`config.mk`:
```
export PLATFORM = asap7
export DESIGN_NAME = fifo_uart_tx
export DESIGN_NICKNAME = d
export VERILOG_FILES = /design/src/rtl/fifo_uart_tx.sv
export SDC_FILE = /design/constraint.sdc
export NUM_CORES = 1
export LEC_CHECK = 0
export BUFFER_PORTS_ARGS = -buffer_cell BUFx4_ASAP7_75t_R
export CAP_MARGIN = 25
export CORE_UTILIZATION = 58
export CORNER = WC
export DETAILED_ROUTE_END_ITERATION = 10
export HOLD_SLACK_MARGIN = 15.0
export PLACE_DENSITY = 0.78
export SYNTH_ARGS = -nofsm -noshare
export SYNTH_HDL_FRONTEND = slang
export SYNTH_SLANG_ARGS = --single-unit
```
`constraint.sdc`:
```
# times in ps, capacitances in fF
create_clock -name clk -period 430 [get_ports clk]
set_clock_uncertainty 15 [all_clocks]
set_input_delay 64.5 -clock clk [delete_from_list [all_inputs] [get_ports clk]]
set_output_delay 64.5 -clock clk [all_outputs]
set_load 1 [all_outputs]
```
`src/rtl/fifo_uart_tx.sv`:
```
// UART transmitter that pulls WIDTH-bit words from a FIFO with a registered read port.
// Each frame: REQ (read strobe), WAIT (data arrives), START, WIDTH data bits LSB first, STOP.
module fifo_uart_tx #(
  parameter int WIDTH        = 8,
  parameter int CLKS_PER_BIT = 16
) (
  input  logic             clk,
  input  logic             reset,
  input  logic             tx_en,
  input  logic [WIDTH-1:0] fifo_data,
  input  logic             fifo_empty,
  output logic             fifo_r_en,
  output logic             tx,
  output logic             busy
);

  localparam int CNT_W = (CLKS_PER_BIT > 1) ? $clog2(CLKS_PER_BIT) : 1;
  localparam int IDX_W = (WIDTH > 1) ? $clog2(WIDTH) : 1;
  localparam logic [CNT_W-1:0] BAUD_LAST = CNT_W'(CLKS_PER_BIT - 1);
  localparam logic [IDX_W-1:0] IDX_LAST  = IDX_W'(WIDTH - 1);

  typedef enum logic [2:0] {IDLE, REQ, WAIT, START, DATA, STOP} state_t;

  state_t           state_q;
  logic [CNT_W-1:0] baud_q;
  logic [IDX_W-1:0] bit_idx_q;
  logic [WIDTH-1:0] shift_q;
  logic             tx_q;

  logic baud_done;
  logic start_ok;

  assign baud_done = (baud_q == BAUD_LAST);
  assign start_ok  = tx_en && !fifo_empty;

  // tx_q is always loaded on the edge that enters the state it belongs to,
  // so the line level lines up with the state register without a comb path.
  always_ff @(posedge clk) begin
    if (reset) begin
      state_q   <= IDLE;
      baud_q    <= '0;
      bit_idx_q <= '0;
      shift_q   <= '0;
      tx_q      <= 1'b1;
    end else begin
      case (state_q)
        IDLE: begin
          baud_q    <= '0;
          bit_idx_q <= '0;
          tx_q      <= 1'b1;
          if (start_ok) state_q <= REQ;
        end
        REQ: begin
          baud_q  <= '0;
          tx_q    <= 1'b1;
          state_q <= WAIT;
        end
        WAIT: begin
          shift_q <= fifo_data;
          baud_q  <= '0;
          tx_q    <= 1'b0;
          state_q <= START;
        end
        START: begin
          if (baud_done) begin
            baud_q    <= '0;
            bit_idx_q <= '0;
            tx_q      <= shift_q[0];
            shift_q   <= shift_q >> 1;
            state_q   <= DATA;
          end else begin
            baud_q <= baud_q + 1'b1;
          end
        end
        DATA: begin
          if (baud_done) begin
            baud_q <= '0;
            if (bit_idx_q == IDX_LAST) begin
              bit_idx_q <= '0;
              tx_q      <= 1'b1;
              state_q   <= STOP;
            end else begin
              bit_idx_q <= bit_idx_q + 1'b1;
              tx_q      <= shift_q[0];
              shift_q   <= shift_q >> 1;
            end
          end else begin
            baud_q <= baud_q + 1'b1;
          end
        end
        STOP: begin
          tx_q <= 1'b1;
          if (baud_done) begin
            baud_q  <= '0;
            state_q <= start_ok ? REQ : IDLE;
          end else begin
            baud_q <= baud_q + 1'b1;
          end
        end
        default: begin
          state_q <= IDLE;
          baud_q  <= '0;
          tx_q    <= 1'b1;
        end
      endcase
    end
  end

  assign fifo_r_en = (state_q == REQ);
  assign busy      = (state_q != IDLE);
  assign tx        = tx_q;

endmodule

```
Yosys cells after proc, flatten, opt, wreduce, memory -nomap -nowiden
Index checks and enable logic that the tools add are counted.

word-level totals
  register bits after elaboration = 19
  input bits = 12
  output and inout port bits = 3

operators by class
  add/subtract/negate cells = 2
  eq/ne operators = 13
  muxes and demuxes = 19
  bitwise operators = 1
  reduce and logical (&&, ||, !) cells = 12

operators with widths
  operator               number
  $mux W3                8
  $mux W8                3
  $pmux W8 S3            1
  $pmux W3 S6            1
  $ne A2 B2 Y1 const B   6
  $eq A3 B3 Y1 const B   3
  $pmux W3 S3            1
  $reduce_bool A3 Y1     3
  $eq A3 B2 Y1 const B   2
  $reduce_or A3 Y1       2
  $reduce_and A5 Y1      1
  $add A4 B1 Y4 const B  1
  $eq A4 B4 Y1 const B   1
  $mux W1                4
  $reduce_and A4 Y1      1
  $add A3 B1 Y3 const B  1
  $eq A3 B1 Y1 const B   1
  $logic_not A3 Y1       1
  $pmux W1 S3            1
  $reduce_and A3 Y1      1
  $reduce_and A2 Y1      1
  $logic_and A1 B1 Y1    1
  $logic_not A1 Y1       1
  $not A1 Y1             1

Logic depth before layout (Yosys ltp)
Gate-level depths: netlist (run 1).

  depth in word-level cells = 5
  mapped depth = 7

Least setup slack after synthesis (run 1)
No wires, ideal clock.

  path kind = register to register
  start point = register baud_q[0]
  end point = register state_q[2]
  library setup time = 26.9 ps
  arrival time = 346.5 ps
  slack = 41.7 ps
  cell stages (with the launch flop) = 7
  path through = DFFHQNx1 > OR4x2 > AND2x2 > OA21x2 > OAI21x1 > OA211x2 > BUFx6f

between the ends
  cells in the longest elaborated chain, start to end = 3

ends and longest elaborated chain
  element                        RTL line  RTL
  start, declared                25        logic [CNT_W-1:0] baud_q;
  start signal, assigned         72        baud_q <= baud_q + 1'b1;
  start signal, assigned         88        baud_q <= baud_q + 1'b1;
  start signal, assigned         97        baud_q <= baud_q + 1'b1;
  $eq A4 B4 Y1 *                 33        assign baud_done = (baud_q == BAUD_LAST);
  $ne A2 B2 Y1 (no line)         -
  $reduce_and A5 Y1 (no line) *  -
  end signal, assigned           95        state_q <= start_ok ? REQ : IDLE;
  end, declared                  24        state_t state_q;

Every way passes the cells marked *; elsewhere a longest branch is shown, timed or not.
A chain may end at the register's enable or synchronous reset.

Final worst setup path (run 1)
  start point = register state_q[1]
  end point = output busy

between the ends
  cells in the longest elaborated chain, start to end = 1

ends and longest elaborated chain
  element             RTL line  RTL
  $reduce_bool A3 Y1  110       assign busy = (state_q != IDLE);
  end, declared       14        output logic busy

No other way between the ends.

==> impl_metrics.ini, run 1 <==
[power_and_ir_drop]
p_per_area_nw_per_um2 = 10100
p_leak_nw = 248
peakVddDrop_uv = 5550

[synth]
yosys-top-cells-area = DFFHQNx1, OA211x2, AO21x1
ys.flop_type = DFFHQNx1
yosysSeqAreaShare = 0.326
synth_warnings = 1
ys_async_sr_fraction = 0
ys_ff_latch = 19
synth_area_leader_cell = DFFHQNx1
synth_top_area_frac = 0.326
avgSynthCellArea_um2 = 0.126
synth_area_um2 = 17.0
synth_cells = 135
synth_cell_types = 35
synth_fp_nets = 147

[placement]
placed_cells = 183
place.gp.congestion = 0.484
io_buffer_count = 14
dpl-instance-area_um2 = 18.6
dp_hpwl_um = 215

[cells_and_area]
final_common_cell = DFFHQNx1
final_cell_mix = DFFHQNx1, OA211x2, AO21x1, INVx1, BUFx4
nFillCells = 159
layout-drive-gt1-share = 0.467
regArea_um2 = 5.55
fin_nets = 165
antennaDiodeCount = 0
multiInputGateArea_um2 = 9.23
finalNonFillerCells = 190
syn2layout_area_growth_pct = 13.4
utilization = 0.702
finalInstanceArea_um2 = 19.2

[cts]
cts_tree = built
clockRootBuffer = BUFx2
insertion_delay_ps = 66
clk_path_buf_depth = 2
cts.sinks = 19
cts_buffers = 3
clk_pin_slew_worst_paths_ps = 50
htreeDepth = 1

[drt]
num_vias = 1253
routed_via_density = 6.59
first_pass_iters = 3
drt-wirelength-per-cell_um = 1.48
wl_um = 282
route.detailed.drc = 0
initialDrtViolationCount = 30
ant_nets = 0

[timing]
grt_setup_unrepaired = false
worst_pin_slew_ps = 114
whs_ps = 24.7
max_freq_mhz = 2490
setup_viol = 0
report.final.slew_viol_count = 0
post-route-period-util = 0.934
relSlewSlack = 0.644
layout_min_cycle_time_ps = 401
hold_viol_final = 0
fin_setup_tns_ps = 0

[setup_path]
critical_path_class = register to output port
end_kind = output port
reg2regPathDepth = 5
crit_required_ps = 351
cp_data_arrival_time_ps = 322
start_kind = register
cp_max_fo = 6

[global_route]
grt_pass1_wl_um = 481
grt_pass1_vias = 1160
grt_usage = 0.0680
grt_max_degree = 13
grt_overflow = 0

[min_path]
hold_depth = 3
worstHoldPathType = primary input to register

[die]
start_util = 0.619
dieWidth_um = 7.41
die-area_um2 = 54.9
ios = 15
rows = 19
fp.coreArea_um2 = 27.4
die_h_um = 7.41

[status]
status = completed

[job]
cap_violations = 0
critical path, cell delays in order, from the launching register on:
cell	delay [ps]
DFFHQNx1	113
INVx2	35
OR3x1	59
BUFx4	47
per-layer routing:
| metal | routed length, um | global-route usage | up-vias |
|---|---|---|---|
| M1 | - | - | 512 |
| M7 | 0 | 0 | - |
| M3 | 128 | 0.122 | 60 |
| M5 | 5 | 0.0147 | 0 |
| M6 | 0 | 0 | 0 |
| M2 | 125 | 0.175 | 673 |
| M4 | 23 | 0.0215 | 8 |
final cells by class:
class	count	share of cell area
Clock buffer	4	0.0152
Inverter	17	0.0470
Multi-Input combinational cell	89	0.480
Sequential cell	19	0.289
Tap cell	38	0.0576
Timing Repair Buffer	23	0.112
power breakdown:
| group | internal [W] | total (W) | leakage (nW) | switching (W) |
|---|---|---|---|---|
| sequential | 0.0000596 | 0.0000665 | 50.7 | 0.00000685 |
| combinational | 0.0000545 | 0.000109 | 194 | 0.0000542 |
| clock | 0.00000738 | 0.0000195 | 3.77 | 0.0000121 |
cell usage after synthesis (2+ instances only):
cell type	n
BUFx2	3
OR2x2	2
AO21x1	15
AOI21x1	2
OAI21x1	5
NAND2x1	4
AND4x2	2
OR4x1	2
OA211x2	16
AO32x1	3
NOR2x1	2
BUFx6f	5
OR3x1	7
INVx1	14
AND2x2	8
AND3x1	5
DFFHQNx1	19
OA21x2	4
final timing paths:
path / from / end / slack [ps]
worst max-delay path: state_q[1] / busy / 29
worst min-delay path: reset / state_q[0] / 25
worst min register to register: tx / tx / 86
worst max register to register: state_q[1] / shift_q[6] / 29
metrics by stage:
step | worst slack (ps) | power [W]
after detailed placement | 22.9 | 0.000174
after global placement | 26.3 | 0.000173
final | 28.6 | 0.000195
after global routing | 17.1 | 0.000202
after CTS | 12.7 | 0.000192
after floorplan | 41.7 | 0.000172
kinds of logic after synthesis:
logic type      synth area share
buf+inv                    0.130
compound gates             0.313
flops                      0.326
simple gates               0.222
xor+xnor                 0.00945
state kept, by name, indices dropped and copies added (netlist names):
name / cells
baud_q: 4
bit_idx_q: 3
shift_q: 8
state_q: 3
tx: 1
timing repair:
| action | in CTS | in global routing |
|---|---|---|
| endpoints found under the hold margin | 1 | 1 |
| gates resized for setup | 0 | 1 |
| hold buffers | 1 | 1 |
| endpoints found under the setup margin | 0 | 3 |
| setup buffers | 0 | 1 |
Note: power is estimated with default switching activity, not from simulation.
==> run 2, diff against run 1 <==
==> constraint.sdc (replaced) <==
# times in ps, capacitances in fF
create_clock -name clk -period 430 [get_ports clk]
set_clock_uncertainty 15 [all_clocks]
set_input_delay 0 -clock clk [delete_from_list [all_inputs] [get_ports clk]]
set_output_delay 0 -clock clk [all_outputs]
set_load 1 [all_outputs]
==> impl_metrics.ini, run 2 (synthesis gave the netlist of run 1 again) <==
[die]
rows = 19
ios = 15
die-area_um2 = 54.9
die_h_um = 7.41
start_util = 0.619
fp.coreArea_um2 = 27.4
dieWidth_um = 7.41

[timing]
grt_setup_unrepaired = false
hold_viol_final = 0
max_freq_mhz = 2410
fin_setup_tns_ps = 0
layout_min_cycle_time_ps = 414
worst_pin_slew_ps = 199
post-route-period-util = 0.964
setup_viol = 0
relSlewSlack = 0.377
whs_ps = 25.7
report.final.slew_viol_count = 0

[power_and_ir_drop]
report.power.total_w = 0.000199
p_leak_nw = 259
p_per_area_nw_per_um2 = 9930
peakVddDrop_uv = 5010

[placement]
place.gp.congestion = 0.482
io_buffer_count = 14
dp_hpwl_um = 213

[cells_and_area]
final_cell_mix = BUFx2, DFFHQNx1, OA211x2, AO21x1
nFillCells = 154
final_common_cell = BUFx2
utilization = 0.730
antennaDiodeCount = 0
layout-drive-gt1-share = 0.497
largest_register_ffs = 8
syn2layout_area_growth_pct = 18.0
fin_nets = 176
top_regs = shift_q x8, baud_q x4
largest_register = shift_q

[drt]
wl_m4_um = 29
first_pass_iters = 4
drt-m2-wl_um = 119
routed.top_layer = M5
drt-wirelength-per-cell_um = 1.51
initialDrtViolationCount = 52
route.detailed.drc = 0
num_vias = 1339
routed_via_density = 6.66
wl_um = 303
ant_nets = 0
m3WireLength_um = 143

[setup_path]
path_cells = OR4x2, AND2x2, OA21x2, OR3x1, AOI21x1, BUFx2
crit_required_ps = 469
endpoint = state_q[0]
path_buf_inv = 1
end_kind = register
start_kind = register
cp_data_arrival_time_ps = 453
timing.rr.start = baud_q[1]
cpPeakStageDelay_ps = 108
reg2reg_setup_slack_ps = 16
critical_path_class = register to register
cp_max_fo = 7
reg2regPathDepth = 6
reg2reg_to = state_q[0]
worst_path_max_delay_cell = DFFHQNx1
crit_family = simple AND/OR/NAND/NOR gates
path_depth = 6
cp-startpoint = baud_q[1]

[status]
status = completed

[cts]
clk_pin_slew_worst_paths_ps = 51
clockRootBuffer = BUFx2
insertion_delay_ps = 67
clk_path_buf_depth = 2
htreeDepth = 1
cts_tree = built
cts_buffers = 3
post_cts_resized = 0
cts.sinks = 19

[job]
cap_violations = 0

[global_route]
grt_max_degree = 24
grt_pass1_vias = 1267
grt_usage = 0.0730
grt_pass1_wl_um = 507
grt_overflow = 0

[min_path]
worstHoldPathType = primary input to register
hold_depth = 4
[run 2: layer usage]
layer / GRT usage / vias to the layer above
M6: 0 / 0
M1: - / 534
M2: 0.168 / 711
M3: 0.141 / 84
M7: 0 / -
M4: 0.0215 / 10
M5: 0.0261 / 0
[run 2: through the flow]
stage / setup WS [ps] / area, um2 / cells
floorplan: 41.7 / 17.0 / 135
global placement: 25.9 / 18.5 / 181
detailed placement: 18.6 / 18.5 / 181
CTS: 8.79 / 19.9 / 200
global route: 10.5 / 20.0 / 201
finish: 15.6 / 20.0 / 201
[run 2: layout make-up]
class | count | area [um2] | area share
well taps | 38 | 1.11 | 0.0553
clock buffers | 4 | 0.292 | 0.0146
flip-flops and latches | 19 | 5.54 | 0.277
inverters | 17 | 0.904 | 0.0451
multi-input cells | 89 | 9.23 | 0.461
repair buffers | 34 | 2.96 | 0.148
[run 2: report_power, final]
part           switching (W)  internal (W)  leakage (nW)   total, W
logic              0.0000553     0.0000570           205   0.000113
clock network      0.0000124    0.00000738          3.77  0.0000198
registers         0.00000725     0.0000593          50.2  0.0000666
[run 2: worst register-to-register path, stage by stage (launching register included)]
cell	delay (ps)
DFFHQNx1	108
OR4x2	95
AND2x2	41
OA21x2	46
OR3x1	50
AOI21x1	18
BUFx2	29
[run 2: timing repair]
action                                 in CTS  in global routing
endpoints found under the hold margin      12                  0
hold buffers                               15                  0
setup buffers                               0                  1
setup endpoints to repair                   0                  7
[run 2: worst min-delay path by stage]
stage                      start         end  slack [ps]
floorplan                  reset  state_q[0]         -24
finish              fifo_data[4]  shift_q[4]          26
global route        fifo_data[3]  shift_q[3]          20
detailed placement         reset  state_q[0]          18
global placement           reset  state_q[0]          18
CTS                 fifo_data[4]  shift_q[4]          24
==> run 3, diff against run 2 <==
--- a/config.mk
+++ b/config.mk
@@ -12,6 +12,8 @@
 export DETAILED_ROUTE_END_ITERATION = 10
 export HOLD_SLACK_MARGIN = 15.0
 export PLACE_DENSITY = 0.78
+export REMOVE_ABC_BUFFERS = 1
+export SKIP_CTS_REPAIR_TIMING = 1
 export SYNTH_ARGS = -nofsm -noshare
 export SYNTH_HDL_FRONTEND = slang
 export SYNTH_SLANG_ARGS = --single-unit
==> impl_metrics.ini, run 3 (synthesis gave the netlist of run 1 again) <==
[power_and_ir_drop]
p_switching_w = 0.0000734
power.share.clock = 0.100
report.power.total_w = 0.000196
swShare = 0.376
p_seq_frac = 0.350
intPower_w = 0.000122
p_leak_nw = 255
p_per_area_nw_per_um2 = 9850
combPwrFrac = 0.550
peakVddDrop_uv = 4680

[placement]
dp_hpwl_um = 218
place.gp.congestion = 0.481
placed_cells = 181
dp_slack_ps = 19.2
io_buffer_count = 14

[drt]
first_pass_iters = 2
initialDrtViolationCount = 22
routed_via_density = 6.43
route.detailed.drc = 0
wl_um = 290
m3WireLength_um = 149
ant_nets = 0
wl_m4_um = 23
drt-m2-wl_um = 113
drt-wirelength-per-cell_um = 1.46
num_vias = 1280

[timing]
layout_min_cycle_time_ps = 416
worst_pin_slew_ps = 195
post-route-period-util = 0.968
report.final.slew_viol_count = 0
fin_setup_tns_ps = 0
max_freq_mhz = 2400
worst_slack_ps = 13.8
relSlewSlack = 0.391
grt_setup_unrepaired = false
hold_viol_final = 0
setup_viol = 0

[cts]
cts_tree = built
clk_path_buf_depth = 2
insertion_delay_ps = 67
htreeDepth = 1
clockRootBuffer = BUFx2
clk_pin_slew_worst_paths_ps = 49
cts.sinks = 19
cts_buffers = 3

[global_route]
grt_pass1_wl_um = 486
grt_overflow = 0
grt_usage = 0.0691
grt_pass1_vias = 1174
grt_max_degree = 24

[die]
die_h_um = 7.41
fp.coreArea_um2 = 27.4
dieWidth_um = 7.41
die-area_um2 = 54.9
start_util = 0.619
rows = 19
ios = 15

[setup_path]
critical_path_class = register to register
crit_required_ps = 461
cp_data_arrival_time_ps = 447
end_kind = register
cp_max_fo = 8
start_kind = register

[cells_and_area]
layout-drive-gt1-share = 0.497
largest_register_ffs = 8
fin_nets = 174
finalNonFillerCells = 199
largest_register = shift_q
final_cell_mix = BUFx2, DFFHQNx1, OA211x2, AO21x1
utilization = 0.724
regArea_um2 = 5.55
nFillCells = 163
top_regs = shift_q x8, baud_q x4
final_common_cell = BUFx2
syn2layout_area_growth_pct = 16.9
multiInputGateArea_um2 = 9.23
antennaDiodeCount = 0

[status]
status = completed

[job]
cap_violations = 0

[min_path]
worstHoldPathType = primary input to register
-- run 3: changes by cell type in the layout (fill, tap and decap cells not counted), sizes merged --
cell / change
BUF: -2
-- run 3: worst paths after layout --
kind | from | endpoint | slack [ps] | cells past startpoint
worst min register to register | baud_q[3] | baud_q[3] | 86 | 2
worst min-delay path | fifo_data[5] | shift_q[5] | 27 | 4
worst max-delay path | state_q[0] | shift_q[1] | 14 | 5
worst max register to register | state_q[0] | shift_q[1] | 14 | 5
-- run 3: layout make-up --
type | instances | share of cell area
multi-input cells | 89 | 0.465
flip-flops and latches | 19 | 0.280
repair buffers | 32 | 0.139
well taps | 38 | 0.0558
inverters | 17 | 0.0456
clock buffers | 4 | 0.0147
-- run 3: metrics by stage --
step | cell area (um2) | hold slack [ps]
after floorplan | 15.7 | -23.7
after global placement | 18.5 | 18.3
after detailed placement | 18.5 | 18.4
after CTS | 18.8 | -64.0
after global routing | 19.8 | 23.7
final | 19.8 | 27.1
-- run 3: critical path, stage by stage (launching register included) --
cell	delay [ps]
DFFHQNx2	130
BUFx3	52
OR3x2	74
NAND2x2	42
OA211x2	50
AO21x1	31
-- run 3: power by group through the flow --
stage          Sequential, W  Combinational, W  Clock (W)
4_1_cts            0.0000682          0.000104  0.0000198
3_5_place_dp       0.0000703          0.000104          0
6_report           0.0000684          0.000108  0.0000195
3_3_place_gp       0.0000700          0.000103          0
2_1_floorplan      0.0000725         0.0000809          0
5_1_grt            0.0000693          0.000113  0.0000209
-- run 3: routing by layer --
metal	up-vias	share of wire	track usage
M2	670	0.39	0.162
M1	530	-	-
M7	-	0	0
M5	0	0.014	0.0171
M3	70	0.51	0.138
M6	0	0	0
M4	10	0.079	0.0200
